The PDK used here is ASAP7 with modified .lib files: the timing, capacitance and power values were changed, while the .lef, .gds and wire RC files are unchanged. All results below are for the modified .lib, and differ from what the original PDK gives.

$ cat config.mk
export PLATFORM = asap7
export DESIGN_NAME = pin_event_fifo
export DESIGN_NICKNAME = d
export VERILOG_FILES = /design/src/rtl/pin_event_fifo.sv
export SDC_FILE = /design/constraint.sdc
export NUM_CORES = 1
export LEC_CHECK = 0
export ABC_CLOCK_PERIOD_IN_PS = 2040
export BUFFER_PORTS_ARGS = -buffer_cell BUFx2_ASAP7_75t_R
export CORE_UTILIZATION = 56
export CORNER = TC
export DETAILED_ROUTE_END_ITERATION = 12
export PLACE_DENSITY_LB_ADDON = 0.08
export SKIP_CTS_REPAIR_TIMING = 1
export SYNTH_ARGS = -nofsm -noshare
export SYNTH_HDL_FRONTEND = slang
export SYNTH_SLANG_ARGS = --single-unit
export TC_NLDM_LIB_FILES = /design/modified/asap7sc7p5t_AO_RVT_TT_nldm_211120.lib /design/modified/asap7sc7p5t_INVBUF_RVT_TT_nldm_220122.lib /design/modified/asap7sc7p5t_OA_RVT_TT_nldm_211120.lib /design/modified/asap7sc7p5t_SIMPLE_RVT_TT_nldm_211120.lib /design/modified/asap7sc7p5t_SEQ_RVT_TT_nldm_220123.lib
$ cat constraint.sdc
# times in ps, capacitances in fF
create_clock -name clk -period 2040 [get_ports clk]
set_clock_uncertainty 5 [all_clocks]
set_input_delay 306 -clock clk [delete_from_list [all_inputs] [get_ports clk]]
set_output_delay 306 -clock clk [all_outputs]
set_load 1 [all_outputs]
$ cat src/rtl/pin_event_fifo.sv
// rtl/pin_event_fifo.sv - timestamped pin-change event FIFO feeding DataSender
module pin_event_fifo #(
  parameter int PIN_WIDTH  = 8,
  parameter int TIME_WIDTH = 32,
  parameter int DEPTH_LOG2 = 4
) (
  input  logic                            clk,
  input  logic                            rst,
  input  logic [PIN_WIDTH-1:0]            pins_in,
  input  logic                            frame_done,
  output logic [TIME_WIDTH+PIN_WIDTH-1:0] data_out,
  output logic                            valid,
  output logic [DEPTH_LOG2:0]             count,
  output logic                            overflow
);

  localparam int ENTRY_WIDTH = TIME_WIDTH + PIN_WIDTH;
  localparam int DEPTH       = 1 << DEPTH_LOG2;
  localparam logic [DEPTH_LOG2:0] FULL_COUNT = DEPTH[DEPTH_LOG2:0];

  logic [TIME_WIDTH-1:0]  timestamp;
  logic [PIN_WIDTH-1:0]   prev_pins;
  logic [DEPTH_LOG2-1:0]  rd_ptr;
  logic [DEPTH_LOG2-1:0]  wr_ptr;
  logic [ENTRY_WIDTH-1:0] mem [DEPTH];

  logic change;
  logic full;
  logic pop;
  logic push;

  // A pop frees the head slot in the same edge, so a full FIFO can still take
  // an event when DataSender finishes a frame in that cycle.
  assign change = (pins_in != prev_pins);
  assign full   = (count == FULL_COUNT);
  assign pop    = frame_done && valid;
  assign push   = change && (!full || pop);

  assign valid    = (count != '0);
  assign data_out = valid ? mem[rd_ptr] : '0;

  // Free-running timestamp and previous-pin register for change detection
  always_ff @(posedge clk) begin
    if (rst) begin
      timestamp <= '0;
      prev_pins <= '0;
    end else begin
      timestamp <= timestamp + TIME_WIDTH'(1);
      prev_pins <= pins_in;
    end
  end

  // Pointer, occupancy and sticky overflow bookkeeping
  always_ff @(posedge clk) begin
    if (rst) begin
      rd_ptr   <= '0;
      wr_ptr   <= '0;
      count    <= '0;
      overflow <= 1'b0;
    end else begin
      if (pop) begin
        rd_ptr <= rd_ptr + DEPTH_LOG2'(1);
      end
      if (push) begin
        wr_ptr <= wr_ptr + DEPTH_LOG2'(1);
      end
      if (push && !pop) begin
        count <= count + (DEPTH_LOG2 + 1)'(1);
      end else if (pop && !push) begin
        count <= count - (DEPTH_LOG2 + 1)'(1);
      end
      if (change && full && !pop) begin
        overflow <= 1'b1;
      end
    end
  end

  // Event storage; contents need no reset because data_out is gated by valid
  always_ff @(posedge clk) begin
    if (!rst && push) begin
      mem[wr_ptr] <= {timestamp, pins_in};
    end
  end

endmodule

$ cat asap7_excerpts/config.mk
# Excerpt of asap7/config.mk
# The design's config.mk overrides what is set with ?=.
export DONT_USE_CELLS          = *x1p*_ASAP7* *xp*_ASAP7*
export DONT_USE_CELLS          += SDF* ICG*
export IO_PLACER_H             ?= M4
export IO_PLACER_V             ?= M5
export MIN_ROUTING_LAYER       ?= M2
export MIN_CLK_ROUTING_LAYER   ?= M4
export MAX_ROUTING_LAYER       ?= M7
$ cat asap7_excerpts/tech.lef
# Excerpt of asap7/lef/asap7_tech_1x_201209.lef
LAYER M1
  TYPE ROUTING ;
  DIRECTION VERTICAL ;
  PITCH 0.036 ;
  WIDTH 0.018 ;
END M1
LAYER M2
  TYPE ROUTING ;
  DIRECTION HORIZONTAL ;
  WIDTH 0.018 ;
  PITCH 0.045 0.036 ;
END M2
LAYER M3
  TYPE ROUTING ;
  DIRECTION VERTICAL ;
  PITCH 0.036 ;
  WIDTH 0.018 ;
END M3
LAYER M4
  TYPE ROUTING ;
  DIRECTION HORIZONTAL ;
  PITCH 0.048 ;
  WIDTH 0.024 ;
END M4
LAYER M5
  TYPE ROUTING ;
  DIRECTION VERTICAL ;
  PITCH 0.048 ;
  WIDTH 0.024 ;
END M5
LAYER M6
  TYPE ROUTING ;
  DIRECTION HORIZONTAL ;
  PITCH 0.064 ;
  WIDTH 0.032 ;
END M6
LAYER M7
  TYPE ROUTING ;
  DIRECTION VERTICAL ;
  PITCH 0.064 ;
  WIDTH 0.032 ;
  TYPE ROUTING ;
  DIRECTION VERTICAL ;
END M7
# Excerpt of asap7/lef/asap7sc7p5t_28_R_1x_220121a.lef
SITE asap7sc7p5t
  CLASS CORE ;
  SIZE 0.054 BY 0.270 ;
END asap7sc7p5t
$ cat asap7_excerpts/setRC.tcl
# Excerpt of asap7/setRC.tcl
# Resistance in kohm and capacitance in fF, per um of wire. Final timing uses extracted values instead.
set_layer_rc -layer M2 -resistance 4.62311E-02 -capacitance 1.84542E-01
set_layer_rc -layer M3 -resistance 3.63251E-02 -capacitance 1.53955E-01
set_layer_rc -layer M4 -resistance 2.03083E-02 -capacitance 1.89434E-01
set_layer_rc -layer M5 -resistance 1.93005E-02 -capacitance 1.71593E-01
set_layer_rc -layer M6 -resistance 1.18619E-02 -capacitance 1.76146E-01
set_layer_rc -layer M7 -resistance 1.25311E-02 -capacitance 1.47030E-01
set_wire_rc -signal -resistance 3.23151E-02 -capacitance 1.73323E-01
set_wire_rc -clock -resistance 5.13971E-02 -capacitance 1.44549E-01
$ cat asap7_excerpts/modified/cells.lib
/* Modified .lib (not the original ASAP7 values) */
/* An excerpt, not the whole library; the values are the modified ones that the flow read. It holds,
   for a selection of cell families, the type with the most total area after synthesis of run 1. It
   also covers part of the worst setup path after synthesis of run 1. Some of that path's arcs have
   their delay table, with only the index points near the path's slews and loads. Where several
   tables fit an arc's edges, the slowest sets its delay; tables that set no delay on this path are
   left out. The other tables are samples, cut to their first index points. Units and nominal
   conditions, the same in each file, are given once. Other cells, attributes and tables are
   omitted. */
/* /design/modified/asap7sc7p5t_AO_RVT_TT_nldm_211120.lib (modified) */
library (asap7sc7p5t_AO_RVT_TT_nldm_211120) {
  delay_model : table_lookup;
  capacitive_load_unit (1,ff);
  leakage_power_unit : "1pW";
  time_unit : "1ps";
  voltage_unit : "1V";
  input_threshold_pct_fall : 50;
  input_threshold_pct_rise : 50;
  nom_voltage : 0.7;
  output_threshold_pct_fall : 50;
  output_threshold_pct_rise : 50;
  slew_lower_threshold_pct_fall : 10;
  slew_lower_threshold_pct_rise : 10;
  slew_upper_threshold_pct_fall : 90;
  slew_upper_threshold_pct_rise : 90;
  lu_table_template (delay_template_7x7_x1) {
    variable_1 : input_net_transition;
    variable_2 : total_output_net_capacitance;
  }
  power_lut_template (power_template_7x7_x1) {
    variable_1 : input_transition_time;
    variable_2 : total_output_net_capacitance;
  }
  cell (AOI21x1_ASAP7_75t_R) {
    area : 0.11664;
    leakage_power () {
      value : 93.9497;
    }
    pin (Y) {
      direction : output;
      function : "(!A1 * !B) + (!A2 * !B)";
      timing () {
        related_pin : "B";
        timing_sense : negative_unate;
        timing_type : combinational;
        when : "(A1 * !A2)";
        cell_rise (delay_template_7x7_x1) {
          index_1 ("20, 40, 80");
          index_2 ("0.36, 0.72");
          values ( \
            "23.8003, 27.0827", \
            "30.6444, 34.8894", \
            "39.5033, 45.3158" \
          );
        }
      }
      internal_power () {
        related_pin : "B";
        when : "(!A1 * !A2)";
        rise_power (power_template_7x7_x1) {
          index_1 ("5, 10, 20");
          index_2 ("0.36, 0.72");
          values ( \
            "0.164877, 0.167443", \
            "0.161143, 0.164334", \
            "0.160973, 0.160933" \
          );
        }
      }
    }
    pin (A1) {
      direction : input;
      capacitance : 1.1459;
      rise_capacitance : 1.13179;
      fall_capacitance : 1.1459;
    }
    pin (A2) {
      direction : input;
      capacitance : 0.992188;
      rise_capacitance : 0.992188;
      fall_capacitance : 0.991339;
    }
    pin (B) {
      direction : input;
      capacitance : 1.1684;
      rise_capacitance : 1.1684;
      fall_capacitance : 1.16637;
    }
  }
}
/* /design/modified/asap7sc7p5t_INVBUF_RVT_TT_nldm_220122.lib (modified) */
library (asap7sc7p5t_INVBUF_RVT_TT_nldm_211120) {
  lu_table_template (delay_template_7x7_x1) {
    variable_1 : input_net_transition;
    variable_2 : total_output_net_capacitance;
  }
  cell (BUFx2_ASAP7_75t_R) {
    area : 0.0729;
    leakage_power () {
      value : 80.4913;
    }
    pin (Y) {
      direction : output;
      function : "A";
      timing () {
        related_pin : "A";
        timing_sense : positive_unate;
        timing_type : combinational;
        cell_fall (delay_template_7x7_x1) {
          index_1 ("20, 40");
          index_2 ("2.88, 5.76");
          values ( \
            "29.2328, 34.8969", \
            "36.4295, 42.1892" \
          );
        }
      }
    }
    pin (A) {
      direction : input;
      capacitance : 0.373995;
      rise_capacitance : 0.373995;
      fall_capacitance : 0.373961;
    }
  }
  cell (INVx1_ASAP7_75t_R) {
    area : 0.04374;
    leakage_power () {
      value : 27.6258;
    }
    pin (Y) {
      direction : output;
      function : "!A";
      timing () {
        related_pin : "A";
        timing_sense : negative_unate;
        timing_type : combinational;
        cell_rise (delay_template_7x7_x1) {
          index_1 ("5, 10, 20");
          index_2 ("0.72, 1.44");
          values ( \
            "7.25251, 10.3333", \
            "9.13433, 12.1967", \
            "12.1729, 16.032" \
          );
        }
      }
    }
    pin (A) {
      direction : input;
      capacitance : 0.51454;
      rise_capacitance : 0.51454;
      fall_capacitance : 0.514307;
    }
  }
}
/* /design/modified/asap7sc7p5t_OA_RVT_TT_nldm_211120.lib (modified) */
library (asap7sc7p5t_OA_RVT_TT_nldm_211120) {
  lu_table_template (delay_template_7x7_x1) {
    variable_1 : input_net_transition;
    variable_2 : total_output_net_capacitance;
  }
  cell (OA211x2_ASAP7_75t_R) {
    area : 0.11664;
    leakage_power () {
      value : 80.8075;
    }
    pin (Y) {
      direction : output;
      function : "(A1 * B * C) + (A2 * B * C)";
      timing () {
        related_pin : "A2";
        timing_sense : positive_unate;
        timing_type : combinational;
        cell_fall (delay_template_7x7_x1) {
          index_1 ("20, 40, 80, 160");
          index_2 ("1.44, 2.88");
          values ( \
            "58.7013, 65.1862", \
            "69.6246, 76.0291", \
            "87.4023, 94.135", \
            "112.351, 119.635" \
          );
        }
      }
      timing () {
        related_pin : "C";
        timing_sense : positive_unate;
        timing_type : combinational;
        when : "(A1 * !A2 * B)";
        cell_rise (delay_template_7x7_x1) {
          index_1 ("40, 80");
          index_2 ("1.44, 2.88");
          values ( \
            "54.7763, 61.5991", \
            "63.1882, 70.181" \
          );
        }
      }
    }
    pin (A1) {
      direction : input;
      capacitance : 0.47833;
      rise_capacitance : 0.473461;
      fall_capacitance : 0.47833;
    }
    pin (A2) {
      direction : input;
      capacitance : 0.50657;
      rise_capacitance : 0.506318;
      fall_capacitance : 0.50657;
    }
    pin (B) {
      direction : input;
      capacitance : 0.385936;
      rise_capacitance : 0.385936;
      fall_capacitance : 0.379798;
    }
    pin (C) {
      direction : input;
      capacitance : 0.396365;
      rise_capacitance : 0.396365;
      fall_capacitance : 0.387939;
    }
  }
}
/* /design/modified/asap7sc7p5t_SIMPLE_RVT_TT_nldm_211120.lib (modified) */
library (asap7sc7p5t_SIMPLE_RVT_TT_nldm_211120) {
  lu_table_template (delay_template_7x7_x1) {
    variable_1 : input_net_transition;
    variable_2 : total_output_net_capacitance;
  }
  power_lut_template (power_template_7x7_x1) {
    variable_1 : input_transition_time;
    variable_2 : total_output_net_capacitance;
  }
  cell (AND3x1_ASAP7_75t_R) {
    area : 0.08748;
    leakage_power () {
      value : 96.7296;
    }
    pin (Y) {
      direction : output;
      function : "(A * B * C)";
      timing () {
        related_pin : "A";
        timing_sense : positive_unate;
        timing_type : combinational;
        cell_rise (delay_template_7x7_x1) {
          index_1 ("5, 10, 20");
          index_2 ("0.72, 1.44");
          values ( \
            "26.5029, 31.0796", \
            "28.0708, 32.7047", \
            "31.5388, 36.0395" \
          );
        }
      }
      internal_power () {
        related_pin : "C";
        rise_power (power_template_7x7_x1) {
          index_1 ("5, 10");
          index_2 ("0.72, 1.44, 2.88");
          values ( \
            "0.0624974, 0.0652236, 0.0681538", \
            "0.0604422, 0.0630435, 0.0659913" \
          );
        }
      }
    }
    pin (A) {
      direction : input;
      capacitance : 0.465906;
      rise_capacitance : 0.465391;
      fall_capacitance : 0.465906;
    }
    pin (B) {
      direction : input;
      capacitance : 0.436882;
      rise_capacitance : 0.436882;
      fall_capacitance : 0.42747;
    }
    pin (C) {
      direction : input;
      capacitance : 0.436309;
      rise_capacitance : 0.436309;
      fall_capacitance : 0.426029;
    }
  }
  cell (FAx1_ASAP7_75t_R) {
    area : 0.20412;
    leakage_power () {
      value : 222.798;
    }
    pin (CON) {
      direction : output;
      function : "(!A * !B) + (!A * !CI) + (!B * !CI)";
      timing () {
        related_pin : "B";
        timing_sense : negative_unate;
        timing_type : combinational;
        when : "(A * !CI)";
        cell_fall (delay_template_7x7_x1) {
          index_1 ("40, 80, 160");
          index_2 ("1.44, 2.88");
          values ( \
            "40.9884, 52.3146", \
            "53.6177, 68.2452", \
            "69.9789, 89.7217" \
          );
        }
      }
    }
    pin (SN) {
      direction : output;
      function : "(A * B * !CI) + (A * !B * CI) + (!A * B * CI) + (!A * !B * !CI)";
    }
    pin (A) {
      direction : input;
      capacitance : 1.82696;
      rise_capacitance : 1.82329;
      fall_capacitance : 1.82696;
    }
    pin (B) {
      direction : input;
      capacitance : 1.99671;
      rise_capacitance : 1.99586;
      fall_capacitance : 1.99671;
    }
    pin (CI) {
      direction : input;
      capacitance : 1.49446;
      rise_capacitance : 1.4923;
      fall_capacitance : 1.49446;
    }
  }
  cell (NAND2x1_ASAP7_75t_R) {
    area : 0.08748;
    leakage_power () {
      value : 72.076;
    }
    pin (Y) {
      direction : output;
      function : "(!A) + (!B)";
      timing () {
        related_pin : "A";
        timing_sense : negative_unate;
        timing_type : combinational;
        cell_rise (delay_template_7x7_x1) {
          index_1 ("5, 10, 20");
          index_2 ("0.72, 1.44, 2.88");
          values ( \
            "15.5657, 20.0119, 28.6842", \
            "18.1387, 22.731, 31.3743", \
            "23.626, 28.1318, 36.8822" \
          );
        }
      }
    }
    pin (A) {
      direction : input;
      capacitance : 0.910968;
      rise_capacitance : 0.910968;
      fall_capacitance : 0.877653;
    }
    pin (B) {
      direction : input;
      capacitance : 0.911105;
      rise_capacitance : 0.909736;
      fall_capacitance : 0.911105;
    }
  }
  cell (NOR2x1_ASAP7_75t_R) {
    area : 0.08748;
    leakage_power () {
      value : 46.7758;
    }
    pin (Y) {
      direction : output;
      function : "(!A * !B)";
      timing () {
        related_pin : "A";
        timing_sense : negative_unate;
        timing_type : combinational;
        cell_rise (delay_template_7x7_x1) {
          index_1 ("5, 10, 20");
          index_2 ("0.72, 1.44");
          values ( \
            "15.2887, 19.9104", \
            "17.7655, 22.4238", \
            "21.6981, 26.8815" \
          );
        }
      }
    }
    pin (A) {
      direction : input;
      capacitance : 1.00136;
      rise_capacitance : 0.963743;
      fall_capacitance : 1.00136;
    }
    pin (B) {
      direction : input;
      capacitance : 1.01718;
      rise_capacitance : 1.01718;
      fall_capacitance : 1.01471;
    }
  }
  cell (OR3x1_ASAP7_75t_R) {
    area : 0.08748;
    leakage_power () {
      value : 56.3083;
    }
    pin (Y) {
      direction : output;
      function : "(A) + (B) + (C)";
    }
    pin (A) {
      direction : input;
      capacitance : 0.561934;
      rise_capacitance : 0.561934;
      fall_capacitance : 0.559941;
    }
    pin (B) {
      direction : input;
      capacitance : 0.525409;
      rise_capacitance : 0.514656;
      fall_capacitance : 0.525409;
    }
    pin (C) {
      direction : input;
      capacitance : 0.525681;
      rise_capacitance : 0.513924;
      fall_capacitance : 0.525681;
    }
  }
  cell (OR4x1_ASAP7_75t_R) {
    area : 0.10206;
    pin (Y) {
      direction : output;
      function : "(A) + (B) + (C) + (D)";
      timing () {
        related_pin : "D";
        timing_sense : positive_unate;
        timing_type : combinational;
        cell_fall (delay_template_7x7_x1) {
          index_1 ("5, 10");
          index_2 ("2.88, 5.76");
          values ( \
            "78.1171, 96.3471", \
            "79.7622, 97.9984" \
          );
        }
      }
    }
    pin (A) {
      direction : input;
      capacitance : 0.566366;
      rise_capacitance : 0.566366;
      fall_capacitance : 0.562873;
    }
    pin (B) {
      direction : input;
      capacitance : 0.524262;
      rise_capacitance : 0.51402;
      fall_capacitance : 0.524262;
    }
    pin (C) {
      direction : input;
      capacitance : 0.520388;
      rise_capacitance : 0.510178;
      fall_capacitance : 0.520388;
    }
    pin (D) {
      direction : input;
      capacitance : 0.53887;
      rise_capacitance : 0.527052;
      fall_capacitance : 0.53887;
    }
  }
  cell (XNOR2x2_ASAP7_75t_R) {
    area : 0.16038;
    pin (Y) {
      direction : output;
      function : "(A * B) + (!A * !B)";
      timing () {
        related_pin : "B";
        timing_sense : negative_unate;
        timing_type : combinational;
        when : "!A";
        cell_fall (delay_template_7x7_x1) {
          index_1 ("20, 40");
          index_2 ("1.44, 2.88, 5.76");
          values ( \
            "40.5325, 44.396, 50.691", \
            "44.6915, 48.5499, 54.8398" \
          );
        }
      }
    }
    pin (A) {
      direction : input;
      capacitance : 0.739218;
      rise_capacitance : 0.735979;
      fall_capacitance : 0.739218;
    }
    pin (B) {
      direction : input;
      capacitance : 0.714664;
      rise_capacitance : 0.714664;
      fall_capacitance : 0.635185;
    }
  }
  cell (XOR2x2_ASAP7_75t_R) {
    area : 0.16038;
    leakage_power () {
      value : 119.647;
    }
    pin (Y) {
      direction : output;
      function : "(A * !B) + (!A * B)";
    }
    pin (A) {
      direction : input;
      capacitance : 0.699836;
      rise_capacitance : 0.637752;
      fall_capacitance : 0.699836;
    }
    pin (B) {
      direction : input;
      capacitance : 0.738744;
      rise_capacitance : 0.738744;
      fall_capacitance : 0.732896;
    }
  }
}
/* /design/modified/asap7sc7p5t_SEQ_RVT_TT_nldm_220123.lib (modified) */
library (asap7sc7p5t_SEQ_RVT_TT_nldm_220123) {
  lu_table_template (delay_template_7x7) {
    variable_1 : input_net_transition;
    variable_2 : total_output_net_capacitance;
  }
  power_lut_template (passive_power_template_7x1) {
    variable_1 : input_transition_time;
  }
  cell (DFFHQNx1_ASAP7_75t_R) {
    area : 0.2916;
    leakage_power () {
      value : 225.142;
    }
    pin (QN) {
      direction : output;
      function : "IQN";
      timing () {
        related_pin : "CLK";
        timing_sense : non_unate;
        timing_type : rising_edge;
        cell_rise (delay_template_7x7) {
          index_1 ("5, 10, 20");
          index_2 ("0.72, 1.44, 2.88");
          values ( \
            "48.2922, 53.3113, 61.4857", \
            "50.0696, 55.0944, 63.2706", \
            "53.4257, 58.4519, 66.6272" \
          );
        }
      }
    }
    pin (CLK) {
      direction : input;
      capacitance : 0.365547;
      rise_capacitance : 0.36534;
      fall_capacitance : 0.365547;
      internal_power () {
        when : "(!D * !QN)";
        fall_power (passive_power_template_7x1) {
          index_1 ("5, 10, 20");
          values ( \
            "0.332825, 0.330835, 0.327413" \
          );
        }
      }
    }
    pin (D) {
      direction : input;
      capacitance : 0.430293;
      rise_capacitance : 0.430293;
      fall_capacitance : 0.427894;
    }
    ff (IQN,IQNN) {
      clocked_on : "CLK";
      next_state : "!D";
    }
  }
}
(results with the modified .lib)
Yosys cells after proc, flatten, opt, wreduce, memory -nomap -nowiden
Memory sizes are Yosys's and may differ from the RTL's. A register that Yosys moved wholly into a read port is not among the register bits.
Cells that the tools add are included.
{"block": "totals", "wordCells": 35, "memories": 1, "ff_bits": 54, "mem_bits_rw": 640}
{"block": "classes", "add_sub_neg": 5, "eq_ne": 2, "reduce_logical": 14, "muxes": 7}
{"memory": "mem", "depth": 16, "width": 40, "read_ports": 1, "rd_clocked_by_memory_dff": 1, "wr": 1, "line": "25", "source": "logic [ENTRY_WIDTH-1:0] mem [DEPTH];"}
{"op": "$mux 40", "n": 1}
{"op": "$add 32x1->32 const B", "n": 1}
{"op": "$mux 5", "n": 2}
{"op": "$add 4x1->4 const B", "n": 2}
{"op": "$mux 4", "n": 2}
{"op": "$ne 8x8->1", "n": 1}
{"op": "$logic_and 1x1->1", "n": 7}
{"op": "$add 5x1->5 const B", "n": 1}
{"op": "$eq 5x5->1 const B", "n": 1}
{"op": "$reduce_bool 5->1", "n": 1}
{"op": "$sub 5x1->5 const B", "n": 1}
{"op": "$logic_not 1->1", "n": 4}
{"op": "$mux 1", "n": 2}
{"op": "$reduce_bool 2->1", "n": 1}
{"op": "$logic_or 1x1->1", "n": 1}

Longest topological paths before layout
Gate-level depths: netlist of run 1.
{"block": "depth", "ltp_word": 8, "depth_mapped": 11, "ltp_nobuf": 9}

Worst setup path after synthesis of run 1
No wires, ideal clock.
{"block": "synth_path", "kind": "input -> register", "from": "in pins_in[0]", "to": "reg count[3]", "n_path_buf": 2, "t_arrival_ps": 850.6, "setup_ps": 21.2, "cell_stages": 11, "required_ps": 2013.8, "slack_ps": 1163.2, "path_cell_list": "BUFx2 -> XNOR2x2 -> OR4x1 -> OA211x2 -> BUFx2 -> FAx1 -> FAx1 -> AOI21x1 -> OA211x2 -> OA21x2 -> OA21x2"}
{"block": "synth_between", "elab_chain_len": 5, "word_cells_on_any_way": 7, "cone_classes": "eq/ne: 1; mux: 1; reduce/logical: 5"}
{"element": "start: declaration", "line": "9", "source": "input logic [PIN_WIDTH-1:0] pins_in,"}
{"element": "$ne 8x8->1 *", "line": "34", "source": "assign change = (pins_in != prev_pins);"}
{"element": "$logic_and 1x1->1 *", "line": "37", "source": "assign push = change && (!full || pop);"}
{"element": "$logic_not 1->1", "line": "69", "source": "end else if (pop && !push) begin"}
{"element": "$logic_and 1x1->1", "line": "69"}
{"element": "$reduce_bool 2->1 (no source line)"}
{"element": "end signal: assignment", "line": "68", "source": "count <= count + (DEPTH_LOG2 + 1)'(1);"}
{"element": "end signal: assignment", "line": "70", "source": "count <= count - (DEPTH_LOG2 + 1)'(1);"}
{"element": "end: declaration", "line": "13", "source": "output logic [DEPTH_LOG2:0] count,"}
Every way passes the cells marked *; elsewhere a longest branch is shown, timed or not.
A chain may end at the register's enable or synchronous reset.

The excerpt's cells in the synthesized netlist of run 1
{"lib_cell": "DFFHQNx1", "n": 698, "area_um2": 203.537}
{"lib_cell": "AOI21x1", "n": 502, "area_um2": 58.553}
{"lib_cell": "AND3x1", "n": 492, "area_um2": 43.040}
{"lib_cell": "OA211x2", "n": 330, "area_um2": 38.491}
{"lib_cell": "BUFx2", "n": 427, "area_um2": 31.128}
{"lib_cell": "NAND2x1", "n": 344, "area_um2": 30.093}
{"lib_cell": "OR3x1", "n": 234, "area_um2": 20.470}
{"lib_cell": "INVx1", "n": 404, "area_um2": 17.671}
{"lib_cell": "XOR2x2", "n": 15, "area_um2": 2.406}
{"lib_cell": "OR4x1", "n": 16, "area_um2": 1.633}
{"lib_cell": "XNOR2x2", "n": 10, "area_um2": 1.604}
{"lib_cell": "NOR2x1", "n": 14, "area_um2": 1.225}
{"lib_cell": "FAx1", "n": 2, "area_um2": 0.408}
{"lib_cell": "other types (12)", "n": 461, "area_um2": 45.767}
{"lib_cell": "total", "n": 3949, "area_um2": 496.026}

Slew, load and delay along the worst setup path after synthesis of run 1
No wires, ideal clock.
{"block": "synth_path_start", "kind": "input -> register", "port_arrival_ps": 306.0}
{"lib_cell": "BUFx2", "arc": "A -> Y", "edges": "rise -> rise", "input_slew_ps": 0.0, "load_fF": 5.09, "cell_delay_ps": 25.4}
{"lib_cell": "XNOR2x2", "arc": "B -> Y", "edges": "rise -> fall", "input_slew_ps": 28.4, "load_fF": 0.54, "cell_delay_ps": 39.9}
{"lib_cell": "OR4x1", "arc": "D -> Y", "edges": "fall -> fall", "input_slew_ps": 9.6, "load_fF": 4.06, "cell_delay_ps": 87.1}
{"lib_cell": "OA211x2", "arc": "A2 -> Y", "edges": "fall -> fall", "input_slew_ps": 59.8, "load_fF": 0.37, "cell_delay_ps": 73.6}
{"lib_cell": "BUFx2", "arc": "A -> Y", "edges": "fall -> fall", "input_slew_ps": 20.1, "load_fF": 4.56, "cell_delay_ps": 32.6}
{"lib_cell": "FAx1", "arc": "CI -> CON", "edges": "fall -> rise", "input_slew_ps": 21.7, "load_fF": 3.02, "cell_delay_ps": 55.6}
{"lib_cell": "FAx1", "arc": "B -> CON", "edges": "rise -> fall", "input_slew_ps": 97.9, "load_fF": 1.64, "cell_delay_ps": 59.4}
{"lib_cell": "AOI21x1", "arc": "B -> Y", "edges": "fall -> rise", "input_slew_ps": 67.2, "load_fF": 0.40, "cell_delay_ps": 37.2}
{"lib_cell": "OA211x2", "arc": "C -> Y", "edges": "rise -> rise", "input_slew_ps": 41.7, "load_fF": 1.76, "cell_delay_ps": 56.7}
{"lib_cell": "OA21x2", "arc": "A1 -> Y", "edges": "rise -> rise", "input_slew_ps": 27.7, "load_fF": 0.54, "cell_delay_ps": 42.1}
{"lib_cell": "OA21x2", "arc": "A1 -> Y", "edges": "rise -> rise", "input_slew_ps": 14.4, "load_fF": 0.43, "cell_delay_ps": 35.2}
{"block": "synth_capture", "t_arrival_ps": 850.6, "required_ps": 2013.8, "slack_ps": 1163.2}

(results with the modified .lib)
==> results of run 1 <==
stage by stage:
stage / setup slack (ps) / instances / cell area [um^2] / utilization, % / total power [mW]
3_5_place_dp: 997 / 3909 / 486 / 55.6 / 0.666
2_1_floorplan: 1163 / 3949 / 496 / - / 0.610
3_3_place_gp: 994 / 3909 / 486 / 55.6 / 0.661
4_1_cts: 906 / 3992 / 504 / 57.7 / 0.877
6_report: 862 / 3992 / 504 / 57.7 / 0.879
5_1_grt: 851 / 3992 / 504 / 57.7 / 0.911
cell usage in the layout, fill, tap and decap left out, drive strengths merged, types with 22 or more instances in the layout:
master  netlist  layout
AND3        492     492
OR3         234     234
BUF         432     186
OA21        298     298
AND2         22      22
INV         404     416
AO21         96      96
NAND2       344     344
DFFHQN      698     698
AOI21       502     502
OA211       330     330
path summary, 6_finish.rpt:
kind                                             end  slack [ps]  cells past startpoint
worst max-delay path                    data_out[39]         862                      7
worst min-delay path            mem[3][16]$_DFFE_PP_          59                      1
worst max register to register   mem[8][7]$_DFFE_PP_        1267                      8
worst min register to register  mem[3][16]$_DFFE_PP_          59                      1
kinds of logic (layout without fill, tap and decap cells):
logic type | Yosys count | after routing | share of synthesized area [%]
adders and majority gates | 2 | 2 | 0.0823
DFF | 698 | 698 | 41.0
buffers and inverters | 836 | 606 | 9.95
and+or+nand+nor | 1145 | 1145 | 20.3
xor gates and xnor gates | 25 | 25 | 0.808
AOI/OAI and AO/OA | 1243 | 1243 | 27.8
final cells by class:
cell class / instances / area [um^2]
Fill cell: 4511 / 370
Clock buffer: 67 / 16.2
Multi-Input combinational cell: 2415 / 243
Timing Repair Buffer: 119 / 13.2
Inverter: 404 / 17.8
Tap cell: 273 / 7.96
Clock inverter: 16 / 2.04
Sequential cell: 698 / 204
routing by layer:
layer	global-route usage, %	up-vias	share of wire, %
M6	0	0	0
M1	-	12873	-
M3	32.4	2558	52
M4	2.84	205	11
M5	1.72	0	1.6
M2	33.7	20153	35
M7	0	-	0
critical path: cells and delay by family (launching register included):
family,cells,cell delay [ps]
compound gates,4,280
flops,1,144
buf+inv,3,180
power by group:
part / internal (mW) / switching (mW) / total, mW / leakage, nW
Clock: 0.0931 / 0.123 / 0.216 / 15.3
Combinational: 0.147 / 0.166 / 0.313 / 195
Sequential: 0.301 / 0.0490 / 0.350 / 152
flip-flops by register name, summed over array words and instances (netlist names), named ones only:
register   flops
count          5
mem          640
timestamp     32
wr_ptr         4
overflow       1
rd_ptr         4
prev_pins      8
==> flow_summary_export.csv, run 1 <==
group,metric,value,unit
setup_path,worstPathArrival,867,ps
routing,drc,0,
setup_path,required,1729,ps
setup_path,crit_path_end_kind,"output pin",
synth,synth_most_common_cell,"DFFHQNx1",
synth,synth.area.top_cells,"DFFHQNx1 (41%), AOI21x1 (12%), AND3x1 (8.7%), OA211x2 (7.8%), BUFx2 (6.3%)",
routing,wl_m4,1440,um
synth,ys_ff_latch,698,
die,die_area,1010,um^2
run,maxCapViolations,0,
sta,fin_crit,1178,ps
cells_and_area,drive_gt1_share,24.1,%
die,ios,58,
clock_network,cts_tree,"done",
sta,finalSetupViolCount,0,
synth,synth_cells,3949,
worst_hold_path,hp-class,"flop to flop",
placement,io_buffer_count,57,
pwr,leakagePower,362,nW
setup_path,critPathLaunchType,"flop",
synth,ys_seq_area_share,41.0,%
clock_network,clk_latency,103,ps
routing,drt-m2-wl,4470,um
synth,synthArstFlopShare,0,%
sta,slew_violations,0,
sta,rsz0062_at_grt,"no",
status,status,"complete, no violations",
pwr,powerDensity,1740,nW/um^2
synth,ys_warn_count,1,
setup_path,crit_path_max_incr_delay,144,ps
clock_network,cts_inserted_buffers,47,
global_routing,grt_pass1_vias,31868,
clock_network,clock_path_buffers,3,
placement,place_hpwl,6530,um
synth,synth_top_area_share,41.0,%
placement,place_congestion,0.555,
setup_path,crit_type,"flop to output pin",
global_routing,grt_pass1_wl,18500,um
global_routing,track_usage,14.7,%
routing,ant_nets,0,
die,initial_core_util,56.7,%
routing,m3_length,6500,um
die,num_rows,109,
cells_and_area,syn2layout_area_growth,1.60,%
routing,vias,35789,
synth,ys_top_cells_by_count,"DFFHQNx1 (698), AOI21x1 (502), AND3x1 (492)",
sta,holdWs,59.1,ps
global_routing,grt_max_degree,113,
sta,finalCritPeriodShare,57.7,%
setup_path,slowest_stage,"DFFHQNx3",
synth,synth_nets,3962,
setup_path,worstPathMaxFanout,106,
synth,synth_cell_type_count,25,
routing,routedWlPerCell,3.16,um
sta,worstMarginPinSlew,283,ps
sta,max_slew_margin,11.6,%
synth,avgSynthCellArea,0.126,um^2
routing,drt-vias-per-instance,8.97,
clock_network,clkTransAtPathRegs,15,ps
routing,wirelength,12600,um
pwr,vdd_drop_max,0.000761,V
cells_and_area,nNetsFinal,3698,
sta,tns,0,ps
die,coreArea,874,um^2
synth,synthesis.area,496,um^2
routing,drtIter0Drc,798,
worst_hold_path,min_from,"mem[3][16]$_DFFE_PP_",
setup_path,worstPathCellList,"BUFx6f > BUFx6f > OA211x2 > AO21x1 > OA211x2 > OA21x2 > BUFx2",
die,die_h,31.8,um
sta,max_freq,849,MHz
synth,yosysTopAreaCell,"DFFHQNx1",
sta,hold_viol_final,0,
synth,ys.flop_type,"DFFHQNx1",
cells_and_area,antenna_cells,0,
clock_network,cts.sinks,698,
clock_network,h-tree-depth,2,
setup_path,r2r-start,"prev_pins[5]$_SDFF_PP0_",
die,die_w,31.8,um
global_routing,grt-ovfl-total,0,
routing,dr.pass1.iters,6,
clock_network,cts_root_buffer,"BUFx8",
Power figures use the tool's default switching activity.
==> inputs of run 2 (changes only) <==
Settings changed: ABC_AREA set to 1, ABC_CLOCK_PERIOD_IN_PS 2040 to 1170.
Clock period 2040 ps to 1170 ps, I/O delays scaled along.
(results with the modified .lib)
==> run 2 against run 1 <==
Critical path depth rose by 2. Register-to-register slack got worse by 780 ps. First-iteration DRC count down 11%. Die area is 43% higher. Area after synthesis increased by 47%. Sequential share of layout area shrank 12 points. Sequential power is 30% higher. Cell count increased by 31%. Core utilization down 2.1 points. Total power is 57% higher. Largest power group is now combinational cells.
==> flow_summary_export.csv, run 2 <==
group,metric,value,unit
pwr,powerDensity,1930,nW/um^2
synth,synth.area.top_cells,"DFFHQNx1 (28%), NAND3x2 (15%), OAI21x1 (14%), NAND2x2 (7.7%), NAND2x1 (7.3%)",
global_routing,grt_max_degree,113,
die,die_area,1450,um^2
synth,synth_cell_type_count,30,
placement,place_hpwl,7510,um
synth,yosysTopAreaCell,"DFFHQNx1",
setup_path,worstPathCellList,"INVx4 > BUFx6f > OA21x2 > OAI21x1 > AND3x1 > NOR3x1 > OAI21x1 > INVx1 > BUFx2",
run,maxCapViolations,0,
die,coreArea,1290,um^2
clock_network,cts_tree,"done",
pwr,leakagePower,477,nW
cells_and_area,drive_gt1_share,25.6,%
clock_network,clkTransAtPathRegs,14,ps
worst_hold_path,whs_path_depth,1,
sta,rsz0062_at_grt,"no",
global_routing,track_usage,12.0,%
pwr,vdd_drop_max,0.00223,V
clock_network,cts_inserted_buffers,51,
die,die_h,38.0,um
sta,hold_viol_final,0,
setup_path,rrSetupSlack,488,ps
synth,synthesis.area,727,um^2
cells_and_area,final_common_cell,"OAI21x1",
die,initial_core_util,56.3,%
cells_and_area,fillers,6555,
placement,place_congestion,0.543,
die,num_rows,133,
pwr,combPwrFrac,37.6,%
sta,slew_violations,0,
sta,tns,0,ps
sta,max_slew_margin,1.12,%
global_routing,grt_pass1_wl,21900,um
routing,vias,41297,
setup_path,path_common_cell,"OAI21x1",
cells_and_area,syn2layout_area_growth,-1.28,%
sta,max_freq,1130,MHz
pwr,switchingPower,0.627,mW
sta,holdWs,60.2,ps
cells_and_area,regArea,204,um^2
routing,drtIter0Drc,710,
sta,finalCritPeriodShare,75.7,%
routing,routedWlPerCell,2.75,um
status,status,"complete, no violations",
synth,ys_top_cells_by_count,"OAI21x1 (858), INVx1 (743), DFFHQNx1 (698)",
synth,ys_ff_latch,698,
sta,fin_crit,885,ps
routing,drt-vias-per-instance,7.89,
cells_and_area,most-common-layout-cells,"OAI21x1 (858), INVx1 (728), DFFHQNx1 (694), NAND2x1 (608), NAND2x2 (383)",
setup_path,required,990,ps
clock_network,cts.sinks,698,
setup_path,worstPathMaxFanout,112,
pwr,p_clk_share,29.6,%
synth,synth_most_common_cell,"OAI21x1",
routing,ant_nets,0,
placement,io_buffer_count,57,
synth,synth_top_area_share,28.0,%
synth,synth_nets,5144,
clock_network,h-tree-depth,2,
cells_and_area,antenna_cells,0,
cells_and_area,largest_reg_flops,640,
synth,synthArstFlopShare,0,%
routing,dr.pass1.iters,4,
synth,ys_seq_area_share,28.0,%
setup_path,slowest_stage,"INVx4",
global_routing,grt-ovfl-total,0,
worst_hold_path,hp-class,"flop to flop",
pwr,p_seq_share,32.8,%
clock_network,clock_path_buffers,3,
clock_network,clk_latency,106,ps
synth,ys_warn_count,1,
routing,drc,0,
global_routing,grt_pass1_vias,37541,
setup_path,ff2ff_path_depth,10,
setup_path,worstPathArrival,705,ps
pwr,p_int,0.756,mW
synth,synth_cells,5131,
die,ios,58,
setup_path,crit_type,"flop to output pin",
die,die_w,38.0,um
cells_and_area,largest-register,"mem",
setup_path,crit_path_end_kind,"output pin",
setup_path,crit_path_max_incr_delay,124,ps
pwr,sw_frac_of_total,45.3,%
routing,wirelength,14400,um
cells_and_area,final_util,55.6,%
cells_and_area,reg.largest.list,"mem: 640 flops, timestamp: 32 flops, prev_pins: 8 flops",
cells_and_area,multiInputGateArea,433,um^2
setup_path,critPathLaunchType,"flop",
synth,ys.flop_type,"DFFHQNx1",
cells_and_area,nNetsFinal,4874,
synth,avgSynthCellArea,0.142,um^2
sta,worstMarginPinSlew,316,ps
sta,finalSetupViolCount,0,
clock_network,cts_root_buffer,"BUFx8",
[run 2: cell types whose count changed in the layout (fill, tap and decap cells not counted), moves of 91 or more]
cell / delta
OA211x2: -330
NAND2x1: +264
NAND2x2: +383
AOI21x1: -452
OR3x1: -151
NAND3x1: +265
INVx1: +329
NAND3x2: +380
OAI21x1: +844
OA21x2: -130
AO21x1: -91
AND3x1: -210
[run 2: final cells by class]
type	count	share of cell area [%]
Multi-Input combinational cell	3199	60.3
Sequential cell	698	28.4
Inverter	755	4.73
Clock buffer	81	2.62
Timing Repair Buffer	156	2.59
Tap cell	333	1.35
Clock inverter	9	0.0873
[run 2: cell families after synthesis]
kind of cell,Yosys count,share of synthesized area (%)
and+or+nand+nor,2098,42.0
adders and majority gates,2,0.0561
buffers and inverters,1234,12.5
AOI/OAI and AO/OA,1081,17.0
DFF,698,28.0
xor gates and xnor gates,18,0.409
[run 2: final timing paths]
path / start / endpoint
worst max-delay path: flop / data_out[11]
worst max register to register: count[2]$_SDFFE_PP0P_ / mem[12][26]$_DFFE_PP_
worst min-delay path: timestamp[22]$_SDFF_PP0_ / timestamp[22]$_SDFF_PP0_
worst min register to register: timestamp[22]$_SDFF_PP0_ / timestamp[22]$_SDFF_PP0_
[run 2: metrics by stage]
step,total power [mW],setup WS (ps),instances,instance area (um^2)
global route,1.44,254,5231,718
detailed placement,0.989,308,5141,699
global placement,0.988,330,5141,699
CTS,1.39,277,5231,718
floorplan,0.911,537,5131,727
finish,1.38,285,5231,718
[run 2: power by group through the flow]
| stage | logic [mW] | registers, mW | clock network (mW) |
|---|---|---|---|
| 2_1_floorplan | 0.450 | 0.461 | 0 |
| 3_3_place_gp | 0.522 | 0.466 | 0 |
| 3_5_place_dp | 0.523 | 0.466 | 0 |
| 4_1_cts | 0.524 | 0.454 | 0.415 |
| 5_1_grt | 0.549 | 0.455 | 0.436 |
| 6_report | 0.520 | 0.454 | 0.409 |
[run 2: critical path: cells and delay by family (launching register included)]
kind                   cells  cell delay [ps]
AO/OA/AOI/OAI              3              130
buffers and inverters      4              243
flip-flops                 1              123
AND/OR/NAND/NOR            2               73
[run 2: routing by layer]
metal,track usage [%],part of all wire [%],wire (um),vias to the layer above
M4,1.60,6.4,919,137
M3,24.5,49,7110,1573
M5,1.16,1.2,179,0
M7,0,0,0,-
M6,0,0,0,0
M1,-,-,-,15464
M2,30.9,43,6180,24123
==> inputs of run 3 (changes only) <==
Settings changed: ABC_CLOCK_PERIOD_IN_PS 1170 to 780.
Clock period 1170 ps to 780 ps, I/O delays scaled along.
(results with the modified .lib)
==> run 3 against run 2 <==
First-iteration DRC count down 19%. Final area up 1.0%. Highest routed layer unchanged. Total power up 50%.
==> flow_summary_export.csv, run 3 (same netlist as run 2, synthesis figures left out) <==
group,metric,value,unit
status,status,"complete, no violations",
clock_network,clk_latency,105,ps
clock_network,clkTransAtPathRegs,14,ps
die,die_h,38.0,um
placement,place_ws,134,ps
pwr,p_int,1.14,mW
routing,drt-vias-per-instance,7.85,
clock_network,cts_inserted_buffers,51,
clock_network,cts_root_buffer,"BUFx8",
worst_hold_path,hp-class,"input pin to flop",
cells_and_area,drive_gt1_share,26.4,%
die,coreArea,1290,um^2
sta,tns,0,ps
sta,rsz0062_at_grt,"no",
pwr,p_clk_share,29.6,%
sta,hold_viol_final,0,
sta,max_freq,1370,MHz
clock_network,cts_tree,"done",
setup_path,worstPathMaxFanout,68,
pwr,p_seq_share,32.5,%
cells_and_area,antenna_cells,0,
cells_and_area,syn2layout_area_growth,-0.279,%
pwr,powerDensity,2870,nW/um^2
setup_path,crit_type,"flop to output pin",
routing,dr.pass1.iters,4,
placement,place_hpwl,7980,um
sta,slew_violations,0,
cells_and_area,fillers,6527,
placement,dpl_cell_area,705,um^2
sta,holdWs,59.6,ps
setup_path,crit_path_end_kind,"output pin",
routing,wl_m4,898,um
cells_and_area,nNetsFinal,4921,
placement,place_congestion,0.549,
clock_network,clock_path_buffers,3,
die,initial_core_util,56.3,%
sta,worstMarginPinSlew,264,ps
pwr,switchingPower,0.940,mW
sta,fin_crit,732,ps
cells_and_area,multiInputGateArea,433,um^2
placement,io_buffer_count,57,
die,num_rows,133,
pwr,power.total,2.08,mW
global_routing,grt_max_degree,104,
cells_and_area,final_util,56.2,%
die,ios,58,
cells_and_area,most-common-layout-cells,"OAI21x1 (858), INVx1 (728), DFFHQNx1 (694), NAND2x1 (608), NAND2x2 (383)",
routing,routedWlPerCell,2.74,um
die,die_w,38.0,um
cells_and_area,largest_reg_flops,640,
routing,drc,0,
global_routing,grt_pass1_vias,37396,
clock_network,h-tree-depth,2,
routing,wirelength,14400,um
global_routing,track_usage,12.1,%
setup_path,worstPathArrival,610,ps
cells_and_area,fin_area,725,um^2
global_routing,grt_pass1_wl,22100,um
routing,vias,41461,
setup_path,required,658,ps
routing,m3_length,7140,um
placement,dp.cells,5188,
pwr,vdd_drop_max,0.00197,V
sta,finalCritPeriodShare,93.8,%
cells_and_area,largest-register,"mem",
cells_and_area,regArea,204,um^2
sta,finalSetupViolCount,0,
pwr,sw_frac_of_total,45.2,%
die,die_area,1450,um^2
global_routing,grt-ovfl-total,0,
sta,max_slew_margin,17.6,%
routing,highest_layer,"M5",
routing,ant_nets,0,
cells_and_area,layout.cells.non_filler,5281,
clock_network,cts.sinks,698,
cells_and_area,final_common_cell,"OAI21x1",
run,maxCapViolations,0,
routing,drtIter0Drc,573,
pwr,leakagePower,486,nW
pwr,combPwrFrac,37.9,%
setup_path,critPathLaunchType,"flop",
cells_and_area,reg.largest.list,"mem: 640 flops, timestamp: 32 flops, prev_pins: 8 flops",
routing,drt-m2-wl,6240,um
sta,setup_ws,48.1,ps
-- run 3: cell count changes in the layout (fill, tap and decap cells not counted) --
cell and change:
BUFx2 -4, BUFx4f +1, BUFx6f +47, CKINVDCx5p33 +1
INVx2 +3, INVx3 +3, INVx4 +1, INVx5 -2
-- run 3: path summary, 6_finish.rpt --
check / from / to / slack, ps / cells past startpoint
max: flop / data_out[10] / 48 / 9
min: rst / overflow$_SDFFE_PP0P_ / 60 / 2
max reg2reg: count[2]$_SDFFE_PP0P_ / mem[12][31]$_DFFE_PP_ / 168 / 11
min reg2reg: timestamp[22]$_SDFF_PP0_ / timestamp[22]$_SDFF_PP0_ / 60 / 1
-- run 3: power by group through the flow --
stage          Clock, mW  Sequential [mW]  Combinational (mW)
2_1_floorplan          0            0.692               0.675
3_3_place_gp           0            0.696               0.791
3_5_place_dp           0            0.696               0.792
4_1_cts            0.626            0.677               0.793
5_1_grt            0.661            0.678               0.830
6_report           0.615            0.677               0.788
-- run 3: cell type report --
class,count,share of cell area (%)
Clock inverter,15,0.169
Clock buffer,78,2.57
Timing Repair Buffer,203,3.51
Tap cell,333,1.34
Multi-Input combinational cell,3199,59.7
Sequential cell,698,28.1
Inverter,755,4.69
-- run 3: worst max-delay path, cell delays in order, from the launching register on --
cell      delay [ps]
DFFHQNx3          76
BUFx6f            39
BUFx6f            53
OA21x2           100
OAI21x1           17
AND3x1            42
NOR3x1            31
OAI21x1           41
INVx1             14
BUFx2             23
-- run 3: routing by layer --
layer | global-route usage (%) | vias to the layer above
M1 | - | 15552
M2 | 31.3 | 24234
M3 | 24.7 | 1546
M4 | 1.46 | 129
M5 | 1.14 | 0
M6 | 0 | 0
M7 | 0 | -
